===== config.mk =====
export PLATFORM = asap7
export DESIGN_NAME = codificador_rr
export DESIGN_NICKNAME = d
export VERILOG_FILES = /design/src/rtl/codificador_pkg.sv /design/src/rtl/codificador_prio.sv /design/src/rtl/codificador_rr.sv
export SDC_FILE = /design/constraint.sdc
export NUM_CORES = 1
export LEC_CHECK = 0
export BUFFER_PORTS_ARGS = -buffer_cell BUFx2_ASAP7_75t_R
export CELL_PAD_IN_SITES_DETAIL_PLACEMENT = 1
export CELL_PAD_IN_SITES_GLOBAL_PLACEMENT = 2
export CORE_AREA = 2 2 6.9 7.1
export CORNER = WC
export DETAILED_ROUTE_END_ITERATION = 6
export DIE_AREA = 0 0 8.9 9.1
export GPL_TIMING_DRIVEN = 0
export PLACE_DENSITY_LB_ADDON = 0.3
export SETUP_SLACK_MARGIN = 15.0
export SLEW_MARGIN = 20
export SYNTH_ARGS = -nofsm -noshare
export SYNTH_HDL_FRONTEND = slang
export SYNTH_SLANG_ARGS = --single-unit

===== constraint.sdc =====
# times in ps, capacitances in fF
create_clock -name clk -period 940 [get_ports clk]
set_input_delay 188 -clock clk [delete_from_list [all_inputs] [get_ports clk]]
set_output_delay 188 -clock clk [all_outputs]
set_load 3 [all_outputs]

===== src/rtl/codificador_pkg.sv =====
// Shared definitions for the codificador_rr registered priority encoder:
// mode selectors, FSM state encoding and a popcount helper.
package codificador_pkg;

   localparam int MODE_FIXED = 0;
   localparam int MODE_RR    = 1;

   // Widest request vector the popcount helper handles; the top pads its
   // N-bit vector up to this width and keeps only the low W+1 count bits.
   localparam int MAX_N = 64;
   localparam int CNT_W = $clog2(MAX_N) + 1;

   // Two-state output FSM; FULL means a valid result is being presented.
   typedef enum logic {
      ST_EMPTY = 1'b0,
      ST_FULL  = 1'b1
   } state_e;

   // Number of set bits in v (0..MAX_N).
   function automatic logic [CNT_W-1:0] popcount(input logic [MAX_N-1:0] v);
      logic [CNT_W-1:0] cnt;
      cnt = '0;
      for (int k = 0; k < MAX_N; k++) begin
         cnt = cnt + CNT_W'(v[k]);
      end
      return cnt;
   endfunction

endpackage


===== src/rtl/codificador_prio.sv =====
// Combinational highest-index priority encoder: idx_o is the index of the
// most significant set bit of req_i, found_o flags that any bit was set.
module codificador_prio #(
   parameter  int N = 8,
   localparam int W = $clog2(N)
) (
   input  logic [N-1:0] req_i,
   output logic [W-1:0] idx_o,
   output logic         found_o
);

   // Ascending scan: later (higher) set bits overwrite earlier ones.
   always_comb begin
      // NOTE: defaults assigned before the loop so every path drives both
      // outputs; without them an all-zero req_i would infer latches.
      idx_o   = '0;
      found_o = 1'b0;
      for (int k = 0; k < N; k++) begin
         if (req_i[k]) begin
            idx_o   = W'(k);
            found_o = 1'b1;
         end
      end
   end

endmodule


===== src/rtl/codificador_rr.sv =====
// Registered N-bit priority encoder with optional round-robin arbitration,
// popcount of the captured vector and a ready/valid hold on the result.
// Supports N up to codificador_pkg::MAX_N.
module codificador_rr
   import codificador_pkg::*;
#(
   parameter  int N  = 8,
   parameter  int RR = MODE_FIXED,
   localparam int W  = $clog2(N)
) (
   input  logic         clk,
   input  logic         rst_n,
   input  logic [N-1:0] i,
   input  logic         rdy,
   output logic [W-1:0] o,
   output logic         g,
   output logic [W:0]   n
);

   localparam logic [W:0] N_EXT = (W+1)'(N);

   state_e         state_q;
   logic [W-1:0]   o_q;
   logic [W:0]     n_q;
   logic [W-1:0]   l_q;

   logic [W-1:0]   rot_amt;
   logic [N-1:0]   rot_req;
   logic [W-1:0]   rot_idx;
   logic           rot_found;
   logic [W:0]     idx_sum;
   logic [W-1:0]   win_idx;
   logic           load;

   // Fixed mode never rotates; in round-robin the pointer L is the rotation.
   assign rot_amt = (RR == MODE_RR) ? l_q : '0;

   // Rotate right by L within N bits: rot_req[j] = i[(j+L) mod N], so bit
   // L-1 lands at the top and wins first. The doubled vector makes the wrap
   // modulo N even when N is not a power of two (L is always < N).
   assign rot_req = N'({i, i} >> rot_amt);

   codificador_prio #(
      .N (N)
   ) u_prio (
      .req_i   (rot_req),
      .idx_o   (rot_idx),
      .found_o (rot_found)
   );

   // Map the rotated index back to the original bit position, mod N.
   always_comb begin
      idx_sum = {1'b0, rot_idx} + {1'b0, rot_amt};
      if (idx_sum >= N_EXT) begin
         idx_sum = idx_sum - N_EXT;
      end
      win_idx = idx_sum[W-1:0];
   end

   // A new vector is captured whenever no result is pending or it is accepted.
   assign load = (state_q == ST_EMPTY) || rdy;

   // Output FSM with registered index, count and round-robin pointer.
   always_ff @(posedge clk or negedge rst_n) begin
      // NOTE: every register here is a small control/data flop, so all of
      // them take the async reset; there is no memory array to leave unreset.
      if (!rst_n) begin
         state_q <= ST_EMPTY;
         o_q     <= '0;
         n_q     <= '0;
         l_q     <= '0;
      end else if (load) begin
         // NOTE: non-blocking assignments so every register samples the
         // pre-edge values; blocking here would race with other readers.
         n_q <= (W+1)'(popcount(MAX_N'(i)));
         if (rot_found) begin
            state_q <= ST_FULL;
            o_q     <= win_idx;
            if (RR == MODE_RR) begin
               l_q <= win_idx;
            end
         end else begin
            state_q <= ST_EMPTY;
            o_q     <= '0;
         end
      end
   end

   assign o = o_q;
   assign g = (state_q == ST_FULL);
   assign n = n_q;

endmodule


# ---- Word-level counts from Yosys, hierarchy flattened
# Cells that the tools add are included.
dict set report op_classes {
  reduce_logical 1
  n_lt_le_gt_ge 1
  mux 18
  bitwise 1
  add_sub_neg 8
}
# op count
set op_table {}
lappend op_table {{$mux W3} 6}
lappend op_table {{$add A4 B1 Y4} 4}
lappend op_table {{$mux W1} 10}
lappend op_table {{$add A3 B1 Y4} 1}
lappend op_table {{$ge A3 B4 Y1 const B} 1}
lappend op_table {{$mux W2} 2}
lappend op_table {{$add A2 B1 Y3} 1}
lappend op_table {{$sub A3 B1 Y3 const B} 1}
lappend op_table {{$add A1 B1 Y2} 1}
lappend op_table {{$logic_or A1 B1 Y1} 1}
lappend op_table {{$not A1 Y1} 1}
dict set report totals {
  inputBits 11
  out_inout_bits 8
  register_bits 8
  elab_cells 32
}

# ---- Logic depth before layout (Yosys ltp)
# Gate-level depths: netlist (run 1).
dict set report logic_depth {
  ltp_word 10
  mapped_depth 11
  ltp_nobuf 11
}

# ---- By module
# A second synthesis (run 1) with hierarchy kept.
dict set report unflattened {
  hier_cells 63
  hier_area_um2 8.092
}
# module cells_per_inst instances seq_area_each_um2 area_each_um2
set modules_own_cells {}
lappend modules_own_cells {codificador_rr 53 1 3.033 7.159}
lappend modules_own_cells {codificador_prio 10 1 0.000 0.933}

# ---- Worst setup path before layout (run 1)
# Ideal clock, no wire load.
dict set report synth_path {
  kind {input to register}
  startpoint {input i[1]}
  endpoint {register n_q[2] (netlist: n[2])}
  required_time_ps 901.5
  arrival_ps 676.0
  path_buffers 0
  cell_stages 11
  setup_slack_ps 225.5
  setup_time_ps 38.5
  path_cell_list {INVx1 > FAx1 > INVx1 > FAx1 > INVx1 > FAx1 > FAx1 > INVx1 > AND5x1 > OR3x1 > OAI21x1}
}
dict set report synth_via {
  elab_chain_cells 7
}
# item line
set synth_rtl {}
lappend synth_rtl {{from (decl)} codificador_rr.sv:13} ;# input logic [N-1:0] i,
lappend synth_rtl {{$add A1 B1 Y2} codificador_pkg.sv:24} ;# cnt = cnt + CNT_W'(v[k]);
lappend synth_rtl {{$add A2 B1 Y3} codificador_pkg.sv:24}
lappend synth_rtl {{$add A3 B1 Y4} codificador_pkg.sv:24}
lappend synth_rtl {{$add A4 B1 Y4 (4 in a row)} codificador_pkg.sv:24}
lappend synth_rtl {{to (signal assigned)} codificador_rr.sv:75} ;# n_q <= (W+1)'(popcount(MAX_N'(i)));
lappend synth_rtl {{to (decl)} codificador_rr.sv:24} ;# logic [W:0] n_q;
# No other way between the ends.
# A chain may end at the register's enable or synchronous reset.

# ---- Final worst setup path (run 1)
# Same ends and word-level chain as after synthesis.

==> results.sh, run 1 <==
export IMPL_status="completed"
export IMPL_yosysWarningCount=1
export IMPL_power_total_uw=26.1
export IMPL_io_pins=19
export IMPL_h_tree_depth=1
export IMPL_cts_hold_buffers=0
export IMPL_postCtsSetupRepairBufs=0
export IMPL_rsz0062_at_grt="false"
export IMPL_p_per_area_nw_per_um2=2530
export IMPL_relSlewSlack_pct=60.1
export IMPL_portBuffers=18
export IMPL_clock_path_buffers=2
export IMPL_fin_tns_setup_ps=0
export IMPL_swShare_pct=34.6
export IMPL_clk_latency_ps=54
export IMPL_grt_usage_pct=2.68
export IMPL_r2r_start="g$_DFFE_PN0P_"
export IMPL_grt_ovfl_total=0
export IMPL_drv_slew=0
export IMPL_synth_cells=56
export IMPL_layout_nets=101
export IMPL_die_area_um2=81.0
export IMPL_r2r_setup_slack_ps=616
export IMPL_combinationalPowerShare_pct=46.2
export IMPL_chipHeight_um=9.10
export IMPL_hold_viol=0
export IMPL_layout_cells_non_filler=120
export IMPL_cp_arrival_ps=740
export IMPL_wirelength_um=153
export IMPL_internal_power_uw=17.0
export IMPL_grt_max_degree=9
export IMPL_fmax_ghz=1.39
export IMPL_hold_path_class="register to register"
export IMPL_hpwlAfterDp_um=142
export IMPL_pwr_share_seq_pct=34.8
export IMPL_cts_root_buf="BUFx2"
export IMPL_setup_viol=0
export IMPL_multi_input_area_um2=3.56
export IMPL_yosys_area_top_type_share_pct=40.9
export IMPL_maxCapViolCount=0
export IMPL_vias=543
export IMPL_synth_ff_type="DFFASRHQNx1"
export IMPL_rr_endpoint="g$_DFFE_PN0P_"
export IMPL_final_area_um2=10.3
export IMPL_drt_iter0_drc=10
export IMPL_yosysTopAreaCell="DFFASRHQNx1"
export IMPL_avgSynthCellArea_um2=0.133
export IMPL_critPathKind="input port to register"
export IMPL_async_flop_share_pct=100
export IMPL_drive_gt1_share_pct=42.9
export IMPL_fillers=174
export IMPL_synth_area_um2=7.42
export IMPL_cts_tree="built"
export IMPL_ant_nets=0
export IMPL_fin_skew_ps=2.97
export IMPL_ir_drop_v=0.000866
export IMPL_drc_errors=0
export IMPL_yosys_register_bits=8
export IMPL_switchingPower_uw=9.04
export IMPL_grt_pass1_vias=601
export IMPL_cts_buffers_inserted=3
export IMPL_viasPerCell=4.53
export IMPL_wl_per_cell_um=1.28
export IMPL_end_kind="register"
export IMPL_clkSinkCount=8
export IMPL_ys_seq_area_share_pct=40.9
export IMPL_cp_required_ps=961
export IMPL_pwr_share_clk_pct=19.0
export IMPL_core_area_um2=23.4
export IMPL_place_area_um2=10.1
export IMPL_synth_distinct_cells=20
export IMPL_period_share_pct=76.5
export IMPL_start_util_pct=31.8
export IMPL_reg2regPathDepth=3
export IMPL_area_growth_pct=38.9
export IMPL_setup_worst_path_end="n[2]$_DFFE_PN0P_"
export IMPL_post_cts_resize_count=0
export IMPL_leakage_nw=87.1
export IMPL_cp_max_fo=2
export IMPL_min_period_ps=719
export IMPL_gp_congestion=0.490
export IMPL_worstMarginPinSlew_ps=128
export IMPL_start_kind="input port"
export IMPL_clkTransAtPathRegs_ps=22
export IMPL_diodes=0
export IMPL_synthTopCellsByArea="DFFASRHQNx1, FAx1, INVx1"
export IMPL_grt_pass1_wl_um=271
export IMPL_dr_pass1_iters=2
export IMPL_placed_cells=117
export IMPL_std_cell_rows=18
export IMPL_dieWidth_um=8.90
export IMPL_regArea_um2=3.03
export IMPL_startpoint="i[1]"
cell usage after synthesis, types with 3 or more instances:
library cell	count
OA21x2	3
OA211x2	3
DFFASRHQNx1	8
AO21x1	4
AND2x2	3
FAx1	4
INVx1	18
registers in the layout (all words and copies together) (netlist names):
register and cells:
o 3, n 4, g 1
power by group through the flow:
stage | logic, mW | registers (mW) | clock network [mW]
after floorplan | 0.00921 | 0.00919 | 0
after global placement | 0.0122 | 0.00923 | 0
after detailed placement | 0.0123 | 0.00924 | 0
after CTS | 0.0123 | 0.00910 | 0.00508
after global routing | 0.0129 | 0.00916 | 0.00540
final | 0.0121 | 0.00908 | 0.00496
per-layer routing:
metal	routed length (um)	vias to the layer above	track usage [%]	share of wire, %
M3	70	23	5.12	46
M1	-	216	-	-
M6	0	0	0	0
M7	0	-	0	0
M2	49	293	4.56	32
M5	11	0	1.74	7.2
M4	21	11	1.87	14
area by class of cell:
class | count | area share (%)
timing repair buffer | 18 | 12.7
tie | 8 | 3.39
clock buffer | 3 | 2.12
inverter | 18 | 7.64
sequential | 8 | 29.4
tap | 36 | 10.2
multi-input combinational | 29 | 34.5
layout by cell type, fill, tap and decap left out:
| cell | netlist | layout |
|---|---|---|
| OA21x2 | 3 | 3 |
| DFFASRHQNx1 | 8 | 8 |
| AND2x2 | 3 | 3 |
| NOR2x2 | 1 | 1 |
| INVx1 | 18 | 18 |
| OR5x1 | 1 | 1 |
| OAI21x1 | 1 | 1 |
| FAx1 | 4 | 4 |
| NAND2x1 | 1 | 1 |
| TIEHIx1 | 1 | 8 |
| OR2x4 | 1 | 1 |
| OR4x2 | 1 | 1 |
| AND5x1 | 1 | 1 |
| OR3x1 | 1 | 1 |
| XNOR2x2 | 1 | 1 |
| OA211x2 | 3 | 3 |
| XOR2x2 | 1 | 1 |
| AOI21x1 | 1 | 1 |
| BUFx2 | 0 | 21 |
| AO21x1 | 4 | 4 |
| OR5x2 | 1 | 1 |
kinds of logic after synthesis:
family / Yosys count / share of synthesized area [%]
simple gates: 11 / 15.9
xor+xnor: 2 / 4.32
fa+ha+maj: 4 / 11.0
buf+inv: 18 / 10.6
other cells: 1 / 0.589
compound gates: 12 / 16.7
flops: 8 / 40.9
critical path, stage by stage:
cell     delay [ps]
BUFx2            22
INVx1            21
FAx1            101
INVx1            29
FAx1             73
INVx1            28
FAx1             49
FAx1             84
INVx1            33
AND5x1           48
OR3x1            50
OAI21x1          14
worst min-delay path by stage:
stage	startpoint	slack, ps	endpoint	cells past startpoint
after floorplan	n[2]$_DFFE_PN0P_	79	n[2]$_DFFE_PN0P_	1
after global placement	n[2]$_DFFE_PN0P_	82	n[2]$_DFFE_PN0P_	1
after detailed placement	n[2]$_DFFE_PN0P_	83	n[2]$_DFFE_PN0P_	1
after CTS	n[2]$_DFFE_PN0P_	83	n[2]$_DFFE_PN0P_	1
after global routing	n[2]$_DFFE_PN0P_	88	n[2]$_DFFE_PN0P_	1
final	n[2]$_DFFE_PN0P_	81	n[2]$_DFFE_PN0P_	1
per-stage QoR:
step / util [%] / hold slack [ps] / setup slack [ps]
after floorplan: - / 79.1 / 226
after global placement: 43.2 / 81.8 / 171
after detailed placement: 43.2 / 83.2 / 156
after CTS: 44.1 / 82.9 / 218
after global routing: 44.1 / 87.9 / 179
final: 44.1 / 81.4 / 221
Power figures use the tool's default switching activity.
==> inputs of run 2 (changes only) <==
--- a/config.mk
+++ b/config.mk
@@ -5,13 +5,14 @@
 export SDC_FILE = /design/constraint.sdc
 export NUM_CORES = 1
 export LEC_CHECK = 0
+export ABC_AREA = 1
 export BUFFER_PORTS_ARGS = -buffer_cell BUFx2_ASAP7_75t_R
 export CELL_PAD_IN_SITES_DETAIL_PLACEMENT = 1
 export CELL_PAD_IN_SITES_GLOBAL_PLACEMENT = 2
-export CORE_AREA = 2 2 6.9 7.1
+export CORE_AREA = 2 2 7.2 7.4
 export CORNER = WC
 export DETAILED_ROUTE_END_ITERATION = 6
-export DIE_AREA = 0 0 8.9 9.1
+export DIE_AREA = 0 0 9.2 9.4
 export GPL_TIMING_DRIVEN = 0
 export PLACE_DENSITY_LB_ADDON = 0.3
 export SETUP_SLACK_MARGIN = 15.0
==> constraint.sdc (replaced) <==
# times in ps, capacitances in fF
create_clock -name clk -period 680 [get_ports clk]
set_input_delay 136 -clock clk [delete_from_list [all_inputs] [get_ports clk]]
set_output_delay 136 -clock clk [all_outputs]
set_load 3 [all_outputs]
==> results.sh, run 2 <==
export IMPL_path_cells="BUFx3, INVx2, FAx1, INVx1, FAx1, INVx1, FAx1, FAx1, INVx1, NAND2x1, OAI21x1, OA21x2"
export IMPL_setup_viol=0
export IMPL_synth_distinct_cells=19
export IMPL_end_kind="register"
export IMPL_startpoint="i[3]"
export IMPL_area_growth_pct=39.5
export IMPL_period_share_pct=92.9
export IMPL_cp_depth=12
export IMPL_maxCapViolCount=0
export IMPL_cp_max_fo=3
export IMPL_yosysMostFrequentCell="INVx1"
export IMPL_synthTopCellsByArea="DFFASRHQNx1, FAx1, INVx1"
export IMPL_rsz0062_at_grt="false"
export IMPL_place_area_um2=10.7
export IMPL_fillers=197
export IMPL_synth_ff_type="DFFASRHQNx1"
export IMPL_portBuffers=18
export IMPL_grt_max_degree=10
export IMPL_start_kind="input port"
export IMPL_grt_pass1_vias=528
export IMPL_cp_required_ps=704
export IMPL_worstMarginPinSlew_ps=113
export IMPL_leakage_nw=89.5
export IMPL_cp_arrival_ps=656
export IMPL_ys_seq_area_share_pct=37.9
export IMPL_setup_worst_path_end="n[3]$_DFFE_PN0P_"
export IMPL_dpl_worst_slack_ps=-22.3
export IMPL_grt_usage_pct=2.39
export IMPL_placed_cells=125
export IMPL_fin_skew_ps=2.47
export IMPL_yosysWarningCount=1
export IMPL_timing_critical_path_buf_inv=5
export IMPL_max_stage_delay_ps=95
export IMPL_layout_commonest_cell="BUFx2"
export IMPL_hpwlAfterDp_um=141
export IMPL_cts_hold_buffers=0
export IMPL_reg2regPathDepth=4
export IMPL_dieWidth_um=9.20
export IMPL_wirelength_um=151
export IMPL_ir_drop_v=0.000985
export IMPL_avgSynthCellArea_um2=0.129
export IMPL_synth_cells=62
export IMPL_setup_slack_ps=48.5
export IMPL_clkSinkCount=8
export IMPL_clkTransAtPathRegs_ps=23
export IMPL_yosys_top_cells_count="INVx1, DFFASRHQNx1"
export IMPL_synth_area_um2=8.00
export IMPL_fin_tns_setup_ps=0
export IMPL_drive_gt1_share_pct=39.1
export IMPL_fmax_ghz=1.58
export IMPL_chipHeight_um=9.40
export IMPL_layout_nets=109
export IMPL_yosys_area_top_type_share_pct=37.9
export IMPL_h_tree_depth=1
export IMPL_io_pins=19
export IMPL_rr_endpoint="o[2]$_DFFE_PN0P_"
export IMPL_cp_slowest_cell="FAx1"
export IMPL_r2r_start="g$_DFFE_PN0P_"
export IMPL_worst_path_most_repeated_cell="FAx1"
export IMPL_wl_per_cell_um=1.16
export IMPL_core_area_um2=26.3
export IMPL_vias=547
export IMPL_yosysTopAreaCell="DFFASRHQNx1"
export IMPL_grt_ovfl_total=0
export IMPL_final_area_um2=11.2
export IMPL_drc_errors=0
export IMPL_grt_pass1_wl_um=261
export IMPL_layout_cells_non_filler=130
export IMPL_gp_congestion=0.465
export IMPL_cp_top_family="adder cells"
export IMPL_clock_path_buffers=2
export IMPL_viasPerCell=4.21
export IMPL_final_cell_mix="BUFx2, INVx1, DFFASRHQNx1, TIEHIx1, INVx2"
export IMPL_clk_latency_ps=53
export IMPL_power_total_uw=35.4
export IMPL_status="completed"
export IMPL_r2r_setup_slack_ps=412
export IMPL_cts_buffers_inserted=3
export IMPL_min_period_ps=632
export IMPL_relSlewSlack_pct=64.6
export IMPL_start_util_pct=30.4
export IMPL_die_area_um2=86.5
export IMPL_cts_tree="built"
export IMPL_critPathKind="input port to register"
export IMPL_diodes=0
export IMPL_utilization_pct=42.4
export IMPL_ant_nets=0
export IMPL_p_per_area_nw_per_um2=3170
export IMPL_drt_iter0_drc=4
export IMPL_dr_pass1_iters=2
export IMPL_hold_viol=0
export IMPL_drv_slew=0
export IMPL_std_cell_rows=19
export IMPL_hold_path_class="input port to asynchronous set/reset pin"
export IMPL_largest_reg_flops=4
export IMPL_yosys_register_bits=8
export IMPL_fin_hold_ws_ps=80.0
export IMPL_async_flop_share_pct=100
export IMPL_cts_root_buf="BUFx2"
-- run 2: changes by cell type after synthesis, moves of 2 or more --
cell     previous run  this run
AO21x1              4         0
NOR2x1              0         4
NAND2x1             1         4
OA211x2             3         0
OAI21x1             1         4
AOI21x1             1         3
AOI22x1             0         2
INVx2               0         2
-- run 2: worst min path at each step --
stage / startpoint / endpoint / slack, ps / depth (start not counted)
floorplan: n[1]$_DFFE_PN0P_ / n[1]$_DFFE_PN0P_ / 80 / 1
global placement: n[1]$_DFFE_PN0P_ / n[1]$_DFFE_PN0P_ / 83 / 1
detailed placement: n[1]$_DFFE_PN0P_ / n[1]$_DFFE_PN0P_ / 84 / 1
CTS: rst_n / o[0]$_DFFE_PN0P_ / 79 / 1
global route: rst_n / n[0]$_DFFE_PN0P_ / 78 / 1
finish: rst_n / n[2]$_DFFE_PN0P_ / 80 / 1
-- run 2: worst register-to-register path, stage by stage (launching register included) --
cell and delay [ps]:
DFFASRHQNx1 109, INVx4 21, NAND2x2 32, AND3x4 53, AOI22x1 23
-- run 2: cell type report --
type,count,area [um2],area share [%]
Multi-Input combinational cell,32,3.94,35.2
Tap cell,38,1.11,9.92
Clock buffer,3,0.219,1.96
Tie cell,8,0.350,3.13
Timing Repair Buffer,20,1.49,13.3
Sequential cell,8,3.03,27.2
Inverter,21,1.04,9.27
-- run 2: power breakdown --
part | total, mW | internal [mW] | leakage [nW] | switching (mW)
Combinational | 0.0156 | 0.00661 | 65.1 | 0.00896
Clock | 0.00698 | 0.00350 | 2.83 | 0.00347
Sequential | 0.0128 | 0.0118 | 21.6 | 0.000998
-- run 2: cell families after synthesis --
group | synth area share [%]
buffers and inverters | 12.4
other | 0.546
AOI/OAI and AO/OA | 18.2
adders and majority gates | 10.2
DFF | 37.9
and+or+nand+nor | 20.8
-- run 2: routing by layer --
metal	global-route usage, %	up-vias	routed length (um)
M4	1.70	6	20
M3	4.03	19	63
M7	0	-	0
M1	-	228	-
M5	1.71	0	9
M2	4.47	294	57
M6	0	0	0
-- run 2: what timing repair did --
action | in CTS | in global routing
resized for setup | 0 | 5
setup buffers | 0 | 2
endpoints found under the setup margin | 0 | 1
